### src/rtl/fifo_port_arbiter.sv
// fifo_port_arbiter: shares a FIFO core's write port between NUM_REQ producers
// (round-robin) and drains its read port into a valid/ready output stream.
module fifo_port_arbiter #(
  parameter int unsigned WIDTH     = 8,
  parameter int unsigned NUM_REQ   = 4,
  parameter int unsigned CNT_WIDTH = 16,
  localparam int unsigned GW       = $clog2(NUM_REQ)
) (
  input  logic                     i_clk,
  input  logic                     i_reset,
  input  logic [NUM_REQ-1:0]       i_req_valid,
  input  logic [NUM_REQ*WIDTH-1:0] i_req_data,
  output logic [NUM_REQ-1:0]       o_req_ack,
  input  logic                     i_full,
  input  logic                     i_empty,
  output logic                     o_wr_en,
  output logic [WIDTH-1:0]         o_fifo_input_data,
  output logic                     o_rd_en,
  input  logic [WIDTH-1:0]         i_fifo_output_data,
  output logic                     o_out_valid,
  output logic [WIDTH-1:0]         o_out_data,
  input  logic                     i_out_ready,
  output logic [GW-1:0]            o_last_grant,
  output logic [CNT_WIDTH-1:0]     o_wr_count,
  output logic [CNT_WIDTH-1:0]     o_rd_count
);

  typedef enum logic [1:0] {W_IDLE = 2'd0, W_GRANT = 2'd1, W_HOLD = 2'd2} wstate_t;
  typedef enum logic [1:0] {R_IDLE = 2'd0, R_POP = 2'd1, R_HOLD = 2'd2} rstate_t;

  // write side registers and next values
  wstate_t              r_wstate, w_wstate_nxt;
  logic                 r_wr_en, w_wr_en_nxt;
  logic [WIDTH-1:0]     r_wdata, w_wdata_nxt;
  logic [NUM_REQ-1:0]   r_ack, w_ack_nxt;
  logic [GW-1:0]        r_grant, w_grant_nxt;
  logic [GW-1:0]        r_ptr, w_ptr_nxt;
  logic [CNT_WIDTH-1:0] r_wcnt, w_wcnt_nxt;

  // read side registers and next values
  rstate_t              r_rstate, w_rstate_nxt;
  logic                 r_rd_en, w_rd_en_nxt;
  logic                 r_out_valid, w_out_valid_nxt;
  logic [WIDTH-1:0]     r_out_data, w_out_data_nxt;
  logic [CNT_WIDTH-1:0] r_rcnt, w_rcnt_nxt;

  logic [WIDTH-1:0]     w_req_word [NUM_REQ];
  logic                 w_found;
  logic [GW-1:0]        w_sel;
  logic [GW-1:0]        w_idx;
  logic                 w_out_free;

  for (genvar g = 0; g < NUM_REQ; g++) begin : g_unpack
    assign w_req_word[g] = i_req_data[g*WIDTH +: WIDTH];
  end

  // first requesting channel at or after the round-robin pointer
  always_comb begin
    w_found = 1'b0;
    w_sel   = '0;
    w_idx   = '0;
    for (int unsigned k = 0; k < NUM_REQ; k++) begin
      w_idx = GW'((32'(r_ptr) + k) % NUM_REQ);
      if (!w_found && i_req_valid[w_idx]) begin
        w_found = 1'b1;
        w_sel   = w_idx;
      end
    end
  end

  // write FSM next-state and registered-output values
  always_comb begin
    w_wstate_nxt = r_wstate;
    w_wr_en_nxt  = 1'b0;
    w_ack_nxt    = '0;
    w_wdata_nxt  = r_wdata;
    w_grant_nxt  = r_grant;
    w_ptr_nxt    = r_ptr;
    w_wcnt_nxt   = r_wcnt;
    case (r_wstate)
      W_IDLE: begin
        if (!i_full && w_found) begin
          w_wr_en_nxt      = 1'b1;
          w_wdata_nxt      = w_req_word[w_sel];
          w_ack_nxt[w_sel] = 1'b1;
          w_grant_nxt      = w_sel;
          w_ptr_nxt        = (32'(w_sel) == NUM_REQ - 1) ? '0 : w_sel + GW'(1);
          w_wstate_nxt     = W_GRANT;
        end
      end
      W_GRANT: begin
        w_wcnt_nxt   = r_wcnt + CNT_WIDTH'(1);
        w_wstate_nxt = W_HOLD;
      end
      default: w_wstate_nxt = W_IDLE;
    endcase
  end

  // write FSM state and outputs
  always_ff @(posedge i_clk or posedge i_reset) begin
    if (i_reset) begin
      r_wstate <= W_IDLE;
      r_wr_en  <= 1'b0;
      r_wdata  <= '0;
      r_ack    <= '0;
      r_grant  <= '0;
      r_ptr    <= '0;
      r_wcnt   <= '0;
    end else begin
      r_wstate <= w_wstate_nxt;
      r_wr_en  <= w_wr_en_nxt;
      r_wdata  <= w_wdata_nxt;
      r_ack    <= w_ack_nxt;
      r_grant  <= w_grant_nxt;
      r_ptr    <= w_ptr_nxt;
      r_wcnt   <= w_wcnt_nxt;
    end
  end

  assign w_out_free = !r_out_valid || i_out_ready;

  // read FSM next-state and registered-output values
  always_comb begin
    w_rstate_nxt    = r_rstate;
    w_rd_en_nxt     = 1'b0;
    w_out_valid_nxt = r_out_valid && !i_out_ready;
    w_out_data_nxt  = r_out_data;
    w_rcnt_nxt      = r_rcnt;
    case (r_rstate)
      R_IDLE: begin
        if (!i_empty && w_out_free) begin
          w_out_data_nxt  = i_fifo_output_data;
          w_out_valid_nxt = 1'b1;
          w_rd_en_nxt     = 1'b1;
          w_rstate_nxt    = R_POP;
        end
      end
      R_POP: begin
        w_rcnt_nxt   = r_rcnt + CNT_WIDTH'(1);
        w_rstate_nxt = R_HOLD;
      end
      default: w_rstate_nxt = R_IDLE;
    endcase
  end

  // read FSM state and outputs
  always_ff @(posedge i_clk or posedge i_reset) begin
    if (i_reset) begin
      r_rstate    <= R_IDLE;
      r_rd_en     <= 1'b0;
      r_out_valid <= 1'b0;
      r_out_data  <= '0;
      r_rcnt      <= '0;
    end else begin
      r_rstate    <= w_rstate_nxt;
      r_rd_en     <= w_rd_en_nxt;
      r_out_valid <= w_out_valid_nxt;
      r_out_data  <= w_out_data_nxt;
      r_rcnt      <= w_rcnt_nxt;
    end
  end

  assign o_wr_en           = r_wr_en;
  assign o_fifo_input_data = r_wdata;
  assign o_req_ack         = r_ack;
  assign o_last_grant      = r_grant;
  assign o_wr_count        = r_wcnt;
  assign o_rd_en           = r_rd_en;
  assign o_out_valid       = r_out_valid;
  assign o_out_data        = r_out_data;
  assign o_rd_count        = r_rcnt;

endmodule

### config.mk
export PLATFORM = ihp-sg13g2
export DESIGN_NAME = fifo_port_arbiter
export DESIGN_NICKNAME = d
export VERILOG_FILES = /design/src/rtl/fifo_port_arbiter.sv
export SDC_FILE = /design/constraint.sdc
export NUM_CORES = 1
export LEC_CHECK = 0
export ABC_AREA = 1
export BUFFER_PORTS_ARGS = -buffer_cell sg13g2_buf_2
export CAP_MARGIN = 20
export CORE_UTILIZATION = 25
export CTS_CLUSTER_SIZE = 5
export DETAILED_ROUTE_END_ITERATION = 10
export PLACE_DENSITY = 0.43
export SLEW_MARGIN = 20
export SYNTH_ARGS = -nofsm -noshare
export SYNTH_HDL_FRONTEND = slang
export SYNTH_SLANG_ARGS = --single-unit
### constraint.sdc
create_clock -name i_clk -period 3.6 [get_ports i_clk]
set_input_delay 0.36 -clock i_clk [delete_from_list [all_inputs] [get_ports i_clk]]
set_output_delay 0.36 -clock i_clk [all_outputs]
set_load 0.05 [all_outputs]
==> results of run 1 <==
==> final timing paths <==
check | start | endpoint | slack (ps) | cells after the start
min in group asynchronous | i_reset | o_rd_count[13] | 410 | 2
worst min-delay path | i_fifo_output_data[3] | o_out_data[3] | 260 | 2
worst min register to register | o_wr_count[15] | o_wr_count[15] | 270 | 1
worst max-delay path | r_ptr[0] | o_fifo_input_data[7] | 1770 | 16
worst max register to register | r_ptr[0] | o_fifo_input_data[7] | 1770 | 16
max in group asynchronous | i_reset | o_wr_count[4] | 2430 | 5
==> metal layers <==
metal	vias up	wire (um)	GRT usage, %
Metal4	0	31	0
Metal2	1092	6410	11.8
Metal5	-	0	0
Metal3	6	5780	8.39
Metal1	1358	-	-
==> sequential cells by signal, indices dropped and copies added (netlist names) <==
signal and cells:
r_rstate 2, o_req_ack 4, o_wr_count 16, o_last_grant 2, o_rd_count 16, r_ptr 2
o_fifo_input_data 8, o_out_valid 1, r_wstate 2, o_out_data 8, o_wr_en 1, o_rd_en 1
==> cells in the mapped netlist, types with 2 or more instances <==
cell type,n,area share (%)
xor2_1,8,2.1
nor3_1,7,1.2
a21oi_1,13,2.1
nor3_2,4,1.2
buf_2,3,0.49
and2_1,2,0.33
buf_1,3,0.40
xnor2_1,18,4.7
dfrbpq_1,63,56
nand2b_1,7,1.2
buf_8,2,0.86
nand2_1,49,6.5
nor2_1,34,4.5
nand4_1,5,0.99
nand3_1,30,4.9
inv_1,36,3.6
nor2b_1,26,4.3
nand2_2,2,0.40
mux2_1,8,2.6
o21ai_1,5,0.82
==> cell type report <==
cell class	instances	area share [%]
clock inverter	1	0.0751
multi-input combinational	221	29.2
timing repair buffer	123	14.9
clock buffer	17	10.3
inverter	37	2.85
sequential	63	42.6
==> through the flow <==
stage | setup WS, ps | hold WS [ps]
after CTS | 1780 | 242
after floorplan | 1930 | 272
final | 1770 | 263
after detailed placement | 1770 | 272
after global placement | 1770 | 269
after global routing | 1510 | 234
==> power groups by stage <==
stage | Combinational, mW | Sequential (mW) | Clock (mW)
finish | 1.10 | 1.32 | 0.921
floorplan | 0.536 | 1.59 | 0
global placement | 1.12 | 1.32 | 0
detailed placement | 1.11 | 1.33 | 0
CTS | 1.12 | 1.32 | 0.941
global route | 1.22 | 1.34 | 0.972
==> cells by family after synthesis <==
kind of cell	after synthesis	synth area share [%]
multiplexers	8	2.64
XOR/XNOR	26	6.85
flip-flops	63	56.0
buffers and inverters	45	5.50
AO/OA/AOI/OAI	19	3.19
AND/OR/NAND/NOR	168	25.8
==> impl_results.md, run 1 <==
- Post-route clock skew: 4.98 ps
- Vias in the first global route: 2,749
- CTS buffer count: 17
- Max capacitance violation total: 0
- Number of warnings issued by yosys: 1
- Final cell area excluding filler cells: 7250 um2
- Worst-margin pin slew: 294 ps
- Path category of the worst min-delay check: input pin to flip-flop
- Starting density of the core: 25.9%
- I/O pins: 106
- CTS Root Buffer Type: buf_8
- Area enclosed by the die boundary: 33,700 um2
- First-pass GRT wire length: 18,500 um
- Count of cells resized by post-cts repair: 0
- Worst path bufs/invs: 4
- Final-layout fill cell count: 1,419
- Number of iterations in the first detailed-routing pass: 4
- Switching part of the total power: 32.5%
- Mean area per synthesized cell: 16.7 um2
- Final number of hold-violating endpoints: 0
- Number of max-fanout violations in the final report: 1
- Count of port buffers added during placement: 105
- Initial detailed-routing violation count: 78
- Slew margin rel.: 88.3%
- Core area: 21,200 um2
- Slowest cell on the critical path: nor2_1
- Net Sw Power: 1.09 mW
- HPWL Detailed: 9800 um
- Number of antenna violations at the first check in global routing: 0
- Average wire per standard cell: 26.5 um
- Seq/Total Area, Yosys: 56.0%
- Final-layout setup total negative slack: 0 ps
- Unrepaired setup endpoints after global routing: no
- Post-route total power: 3.34 mW
- Static leakage: 913 nW
- CP endpoint kind: flip-flop
- DRC violations left: 0
- Arrival time worst endpoint: 2000 ps
- Leading cell types in the layout, fill and taps excluded: 105 x buf_2, 63 x dfrbpq_1, 49 x nand2_1
- DRT antenna net count: 0
- Level count of the clock H-tree: 4
- Power share of the clock group: 27.6%
- Remaining global-route overflow: 0
- Tap Count: 0
- Number of cell rows: 38
- Net count after synthesis: 378
- Max frequency: 545 MHz
- Clk Latency, worst-skew pair: 290 ps
- Cell mode on critical path: nand2_1
- Largest net degree at the start of global routing: 17
- Vias post-DR: 2,456
- Internal power contribution: 2.25 mW
- Area overhead of the layout relative to synthesis: 31.6%
- Total setup violations reported at the end of the flow: 0
- Count of distinct cell types in the synthesized netlist: 24
- Peak fanout along the critical path: 8
- Category of the most critical setup path: flip-flop to flip-flop
- CTS Hold Buffers Added: 0
- Pwr dens: 461 nW/um2
- Critical path required time: 3770 ps
- Post-CTS setup-driven buffer insertion count: 0
- Startpoint class of the critical path: flip-flop
- Pins over their slew limit: 0
- Final routed wirelength across all metal layers: 12,200 um
- Violations in the final reports: fanout limit
- Ant. Diodes: 0
- Number of placed instances, taps included: 444
- Worst ir drop on vdd: 2560 uV
- Flip-flop and latch count after synthesis: 63
- Die width: 183 um
- Multi-input gate area: 2120 um2
- CTS tree: built
- Clock buffer depth: 2
- Seq pwr share: 39.5%
- Result of the run: finished, violations left
- Post-synthesis cell count: 329
- Crit-path leading delay family: simple AND/OR/NAND/NOR gates
- GRT Total Usage: 4.97%
- Share of the core filled with cells in the final layout: 34.1%
- Final critical delay including setup and external delays: 1830 ps
- Vias per inst: 5.32
- Final standard cell count with taps included and fillers excluded: 462
- Number of clock sinks: 63
- Routability congestion estimate from global placement: 0.485
- Placement Cell Area: 6500 um2
- Final Cycle Share: 50.9%
- Fraction of layout cells with a size suffix above 1: 28.1%
- Clock-pin slew of the registers on the worst-case setup and hold paths: 30 ps
- Sequential cell area: 3090 um2
- Crit path largest cell delay: 260 ps
- Most used flip-flop cell after synthesis: dfrbpq_1
- Die Y: 183 um
- Commonest non-fill, non-tap cell in the layout: buf_2
- Final Net Count: 512
- Crit path cell chain: inv_1, buf_1, nand2_1, nand2_1, inv_1, nand2_1, nor2_1, nand2_1, nand3_1, nand2_2, buf_1, nor2_1, nand2_1, nand3_1, nor2b_1, nor2b_1
- Total standard cell area after synthesis: 5510 um2
- Logic pwr share: 33.0%
(Power assumes the default switching activity.)
==> run 2, diff against run 1 <==
- PLACE_DENSITY: 0.43 -> 0.44
- clock period: 3.6 -> 1.5 ns (I/O delays scaled with it)
==> run 2 against run 1 <==
The flow still finishes with violations (fanout limit). Sequential power up 140%. Highest routed layer unchanged. Clock power up 140%. Final cell count up 7.6%. Global-route usage up 0.061 points. Worst setup slack worse by 1700 ps. Critical endpoint is now o_fifo_input_data[6]. Sequential cell count unchanged. Final area up 5.9%.
==> impl_results.md, run 2 (synthesis results as in run 1) <==
- Total setup violations reported at the end of the flow: 0 (unchanged)
- Largest net degree at the start of global routing: 17 (unchanged)
- Average wire per standard cell: 25.0 um (-5.3%)
- Final-layout fill cell count: 1,377 (-3.0%)
- CP endpoint kind: flip-flop
- Post-route worst hold slack: 55.4 ps (-208 ps)
- Startpoint class of the critical path: flip-flop
- Critical path required time: 1660 ps (-2110 ps)
- Detailed-routing wirelength on Metal2: 6710 um (+4.7%)
- Worst ir drop on vdd: 16,400 uV (+540%)
- Vias per inst: 5.13 (-3.6%)
- Post-route total power: 8.50 mW (+150%)
- I/O pins: 106 (unchanged)
- HPWL Detailed: 10,100 um (+2.6%)
- Wire length on Metal3: 5640 um (-2.3%)
- Static leakage: 897 nW (-1.7%)
- Worst-margin pin slew: 226 ps (-67.8 ps)
- Slew margin rel.: 91.0% (+2.7 points)
- Number of clock sinks: 63 (unchanged)
- Final Cycle Share: 92.9% (+42 points)
- Hold Path Origin: i_fifo_output_data[2]
- Clk Latency, worst-skew pair: 290 ps (about the same)
- Arrival time worst endpoint: 1560 ps (-440 ps)
- Final-layout setup total negative slack: 0 ps (unchanged)
- Core area: 21,200 um2 (unchanged)
- Category of the most critical setup path: flip-flop to flip-flop
- Initial detailed-routing violation count: 98 (+26%)
- Max frequency: 717 MHz (+32%)
- CTS tree: built
- Clock buffer depth: 2 (unchanged)
- Commonest non-fill, non-tap cell in the layout: buf_2
- Worst slack after detailed placement: -2.97 ps (-1780 ps)
- CTS Root Buffer Type: buf_8
- Starting density of the core: 25.9% (unchanged)
- Die Y: 183 um (unchanged)
- Vias post-DR: 2,548 (+3.7%)
- Ant. Diodes: 0 (unchanged)
- Area overhead of the layout relative to synthesis: 39.3%
- DRC violations left: 0 (unchanged)
- Final critical delay including setup and external delays: 1390 ps (-440 ps)
- Final cell area excluding filler cells: 7670 um2 (+5.9%)
- Number of iterations in the first detailed-routing pass: 4 (unchanged)
- Length of routed Metal4 wiring: 91 um (+190%)
- Vias in the first global route: 2,744 (-0.18%)
- Max capacitance violation total: 0 (unchanged)
- Result of the run: finished, violations left
- Number of placed instances, taps included: 467 (+5.2%)
- First-pass GRT wire length: 18,900 um (+2.3%)
- Count of port buffers added during placement: 105 (unchanged)
- Peak fanout along the critical path: 8 (unchanged)
- Number of max-fanout violations in the final report: 1 (unchanged)
- CTS buffer count: 17 (unchanged)
- GRT Total Usage: 5.04% (+0.061 points)
- Pwr dens: 1110 nW/um2 (+140%)
- Path category of the worst min-delay check: input pin to flip-flop
- Clock-pin slew of the registers on the worst-case setup and hold paths: 30 ps (about the same)
- Remaining global-route overflow: 0 (unchanged)
- Final number of hold-violating endpoints: 0 (unchanged)
- Leading cell types in the layout, fill and taps excluded: 114 x buf_2, 61 x dfrbpq_1, 44 x nand2_1
- Die width: 183 um (unchanged)
- Pins over their slew limit: 0 (unchanged)
- Share of the core filled with cells in the final layout: 36.1% (+2.0 points)
- Area enclosed by the die boundary: 33,700 um2 (unchanged)
- Smallest setup slack after layout: 106 ps (-1660 ps)
- DRT antenna net count: 0 (unchanged)
- Tap Count: 0 (unchanged)
- Highest routing layer actually used: Metal4
- Fraction of layout cells with a size suffix above 1: 32.6% (+4.5 points)
- Reg-to-Reg Start: r_ptr[0]
- Violations in the final reports: fanout limit
- Final routed wirelength across all metal layers: 12,400 um (+1.8%)
- Startpoint of the worst setup timing path: r_ptr[0]
- Final Net Count: 547 (+6.8%)
- Routability congestion estimate from global placement: 0.488 (+0.68%)
- Number of antenna violations at the first check in global routing: 0 (unchanged)
- Final standard cell count with taps included and fillers excluded: 497 (+7.6%)
- Level count of the clock H-tree: 4 (unchanged)
- Post-route clock skew: 4.02 ps (-0.959 ps)
- Number of cell rows: 38 (unchanged)
- Placement Cell Area: 6740 um2 (+3.7%)
- CTS Hold Buffers Added: 0 (unchanged)
[run 2: changes by cell type in the layout (fill, tap and decap cells not counted), moves of 5 or more]
cell,change
buf_2,+9
nor2_1,-5
nand2_1,-5
buf_1,+19
buf_8,+5
nor2_2,+5
nand2_2,+5
[run 2: critical path, cell delays in order, from the launching register on]
cell and delay, ps:
dfrbpq_2 210, buf_8 90, nand2_2 50, nand2_2 70, inv_1 50, nand2_2 60, nor2_1 70, nand2_1 80
nand3_1 70, nand2_2 80, buf_1 90, nor2_2 80, buf_2 110, nand2_1 50, nand3_1 40, nor2b_1 40
nor2_1 50
[run 2: timing repair]
| item | 4_1_cts | 5_1_grt |
|---|---|---|
| gates cloned | 0 | 0 |
| pin swaps | 0 | 8 |
| setup endpoints to repair | 1 | 13 |
| gates resized for setup | 1 | 24 |
| setup buffers | 0 | 12 |
[run 2: final cells by class]
| type | instances | area (um2) | share of cell area (%) |
|---|---|---|---|
| flip-flops and latches | 63 | 3090 | 40.3 |
| inverters | 37 | 212 | 2.77 |
| multi-input cells | 221 | 2170 | 28.3 |
| clock inverters | 1 | 5.44 | 0.0709 |
| clock buffers | 17 | 749 | 9.76 |
| repair buffers | 158 | 1450 | 18.9 |
[run 2: per-layer routing]
layer | vias up | track usage (%)
Metal1 | 1432 | -
Metal2 | 1101 | 12.3
Metal3 | 15 | 8.29
Metal4 | 0 | 0
Metal5 | - | 0
[run 2: path summary, 6_finish.rpt]
| check | endpoint | slack (ps) | cells after the start |
|---|---|---|---|
| min reg2reg | o_wr_count[15] | 270 | 1 |
| max | o_fifo_input_data[6] | 110 | 16 |
| max in group asynchronous | o_wr_count[2] | 870 | 4 |
| min | o_out_data[2] | 60 | 2 |
| min in group asynchronous | o_wr_count[15] | 260 | 2 |
| max reg2reg | o_fifo_input_data[6] | 110 | 16 |
[run 2: power breakdown]
part	internal [mW]	switching (mW)
Combinational	1.25	1.91
Sequential	2.96	0.193
Clock	1.59	0.595
==> run 3, diff against run 2 <==
- PLACE_DENSITY: 0.44 -> 0.43
- clock period: 1.5 -> 1.61 ns (I/O delays scaled with it)
==> run 3 against run 2 <==
The flow still finishes with violations (fanout limit). Largest cell class unchanged. Critical path depth fell by 2. Highest routed layer is now Metal5. Critical path type unchanged. Clock-buffer cell count unchanged. Routed wire length rose by 0.61%. Largest power group is now sequential cells.
==> impl_results.md, run 3 (synthesis results as in run 1) <==
- HPWL Detailed: 10,000 um (-0.29%)
- Largest net degree at the start of global routing: 17 (unchanged)
- First-pass GRT wire length: 19,000 um (+0.26%)
- Leading cell types in the layout, fill and taps excluded: 110 x buf_2, 63 x dfrbpq_1, 48 x nand2_1
- Routability congestion estimate from global placement: 0.484 (-0.86%)
- CTS buffer count: 17 (unchanged)
- Core area: 21,200 um2 (unchanged)
- Starting density of the core: 25.9% (unchanged)
- Peak fanout along the critical path: 8 (unchanged)
- Final number of hold-violating endpoints: 0 (unchanged)
- Total setup violations reported at the end of the flow: 0 (unchanged)
- Violations in the final reports: fanout limit
- Die Y: 183 um (unchanged)
- Clock-pin slew of the registers on the worst-case setup and hold paths: 30 ps (about the same)
- Tap Count: 0 (unchanged)
- Startpoint class of the critical path: flip-flop
- Count of port buffers added during placement: 105 (unchanged)
- Vias post-DR: 2,553 (+0.20%)
- Crit Reg-Reg Endpoint: o_fifo_input_data[3]
- CTS Hold Buffers Added: 0 (unchanged)
- Pins over their slew limit: 0 (unchanged)
- I/O pins: 106 (unchanged)
- Crit path cell chain: buf_4, nand2_1, nand2_1, nor2_1, nor2_1, nand2_1, nand3_1, nand2_2, buf_2, buf_1, nand3_1, nand3_1, nor2b_1, nor2_1
- Worst-margin pin slew: 264 ps (+37.7 ps)
- Reg-to-Reg Start: r_ptr[0]
- Worst ir drop on vdd: 5400 uV (-67%)
- R2R setup slack: 110 ps (about the same)
- Path category of the worst min-delay check: input pin to flip-flop
- DRT antenna net count: 0 (unchanged)
- Remaining global-route overflow: 0 (unchanged)
- Number of clock sinks: 63 (unchanged)
- DRC violations left: 0 (unchanged)
- Depth of the worst hold-timing path: 2 (unchanged)
- Number of max-fanout violations in the final report: 1 (unchanged)
- Pwr dens: 1020 nW/um2 (-7.4%)
- Number of antenna violations at the first check in global routing: 0 (unchanged)
- Result of the run: finished, violations left
- Final Net Count: 536 (-2.0%)
- Post-route total power: 7.67 mW (-9.7%)
- CTS Root Buffer Type: buf_8
- Worst reg2reg path depth: 14 (-2)
- Category of the most critical setup path: flip-flop to flip-flop
- Crit path largest cell delay: 200 ps (about the same)
- Vias in the first global route: 2,816 (+2.6%)
- Die width: 183 um (unchanged)
- Initial detailed-routing violation count: 93 (-5.1%)
- Critical path required time: 1780 ps (+120 ps)
- CTS tree: built
- Max frequency: 668 MHz (-6.9%)
- Vias per inst: 5.25 (+2.5%)
- Number of cell rows: 38 (unchanged)
- CP endpoint kind: flip-flop
- Average wire per standard cell: 25.8 um (+2.9%)
- Hold Path Origin: i_fifo_output_data[6]
- Static leakage: 902 nW (+0.57%)
- GRT Total Usage: 5.12% (+0.085 points)
- Arrival time worst endpoint: 1670 ps (+110 ps)
- Worst slack after detailed placement: 52.8 ps (+55.8 ps)
- Slowest cell on the critical path: dfrbpq_1
- Number of iterations in the first detailed-routing pass: 4 (unchanged)
- Ant. Diodes: 0 (unchanged)
- Post-route clock skew: 6.09 ps (+2.07 ps)
- Final Cycle Share: 93.0% (about the same)
- Area overhead of the layout relative to synthesis: 35.9%
- Smallest setup slack after layout: 113 ps (+6.57 ps)
- Clock buffer depth: 2 (unchanged)
- Commonest non-fill, non-tap cell in the layout: buf_2
- Slew margin rel.: 89.5% (-1.5 points)
- Level count of the clock H-tree: 4 (unchanged)
- Endpoint with the worst hold slack: o_out_data[6]
- Area enclosed by the die boundary: 33,700 um2 (unchanged)
- Fraction of layout cells with a size suffix above 1: 29.6% (-3.0 points)
- Clk Latency, worst-skew pair: 290 ps (about the same)
- Max capacitance violation total: 0 (unchanged)
- Final critical delay including setup and external delays: 1500 ps (+103 ps)
- Final routed wirelength across all metal layers: 12,500 um (+0.61%)
## run 3: changes by cell type in the layout (fill, tap and decap cells not counted), sizes merged
cell	before	now
buf	175	164
## run 3: power by group
group / total [mW] / internal [mW] / switching [mW]
registers: 2.94 / 2.75 / 0.185
clock network: 2.05 / 1.49 / 0.562
logic: 2.69 / 0.967 / 1.72
## run 3: per-stage QoR
step                      TNS, ps  area [um2]  cells  hold WS (ps)  util, %
final                           0        7490    486          60.7     35.3
after global routing       -0.659        7490    486          30.2     35.3
after CTS                       0        7390    477          40.3     34.8
after detailed placement        0        6630    459           268     31.2
after global placement          0        6630    459           268     31.2
after floorplan                 0        5510    329           272        -
## run 3: worst max path at each step
stage	start	end	depth (start not counted)
2_1_floorplan	o_wr_count[2]	o_wr_count[15]	7
3_3_place_gp	r_ptr[0]	o_fifo_input_data[4]	12
3_5_place_dp	r_ptr[0]	o_fifo_input_data[7]	13
4_1_cts	r_ptr[0]	o_fifo_input_data[3]	14
5_1_grt	r_ptr[0]	o_fifo_input_data[3]	14
6_report	r_ptr[0]	o_fifo_input_data[3]	14
## run 3: repair_timing
action,4_1_cts,5_1_grt
setup endpoints to repair,0,9
hold endpoints to repair,0,0
gates resized for setup,0,11
setup buffers,0,9
## run 3: critical path: cells and delay by family, from the launching register on
kind	cells	cell delay [ps]
flip-flops	1	200
AND/OR/NAND/NOR	11	840
buffers and inverters	3	350
## run 3: cell type report
type                    instances  area, um2
clock buffers                  17        749
flip-flops and latches         63       3090
multi-input cells             221       2140
repair buffers                147       1300
inverters                      37        209
clock inverters                 1       5.44
fillers                      1412      13700
## run 3: routing by layer
layer   wire length, um  GRT usage, %  up-vias
Metal1                -             -     1409
Metal3             5830          8.66       16
Metal5               14             0        -
Metal2             6640          12.2     1124
Metal4               34             0        4
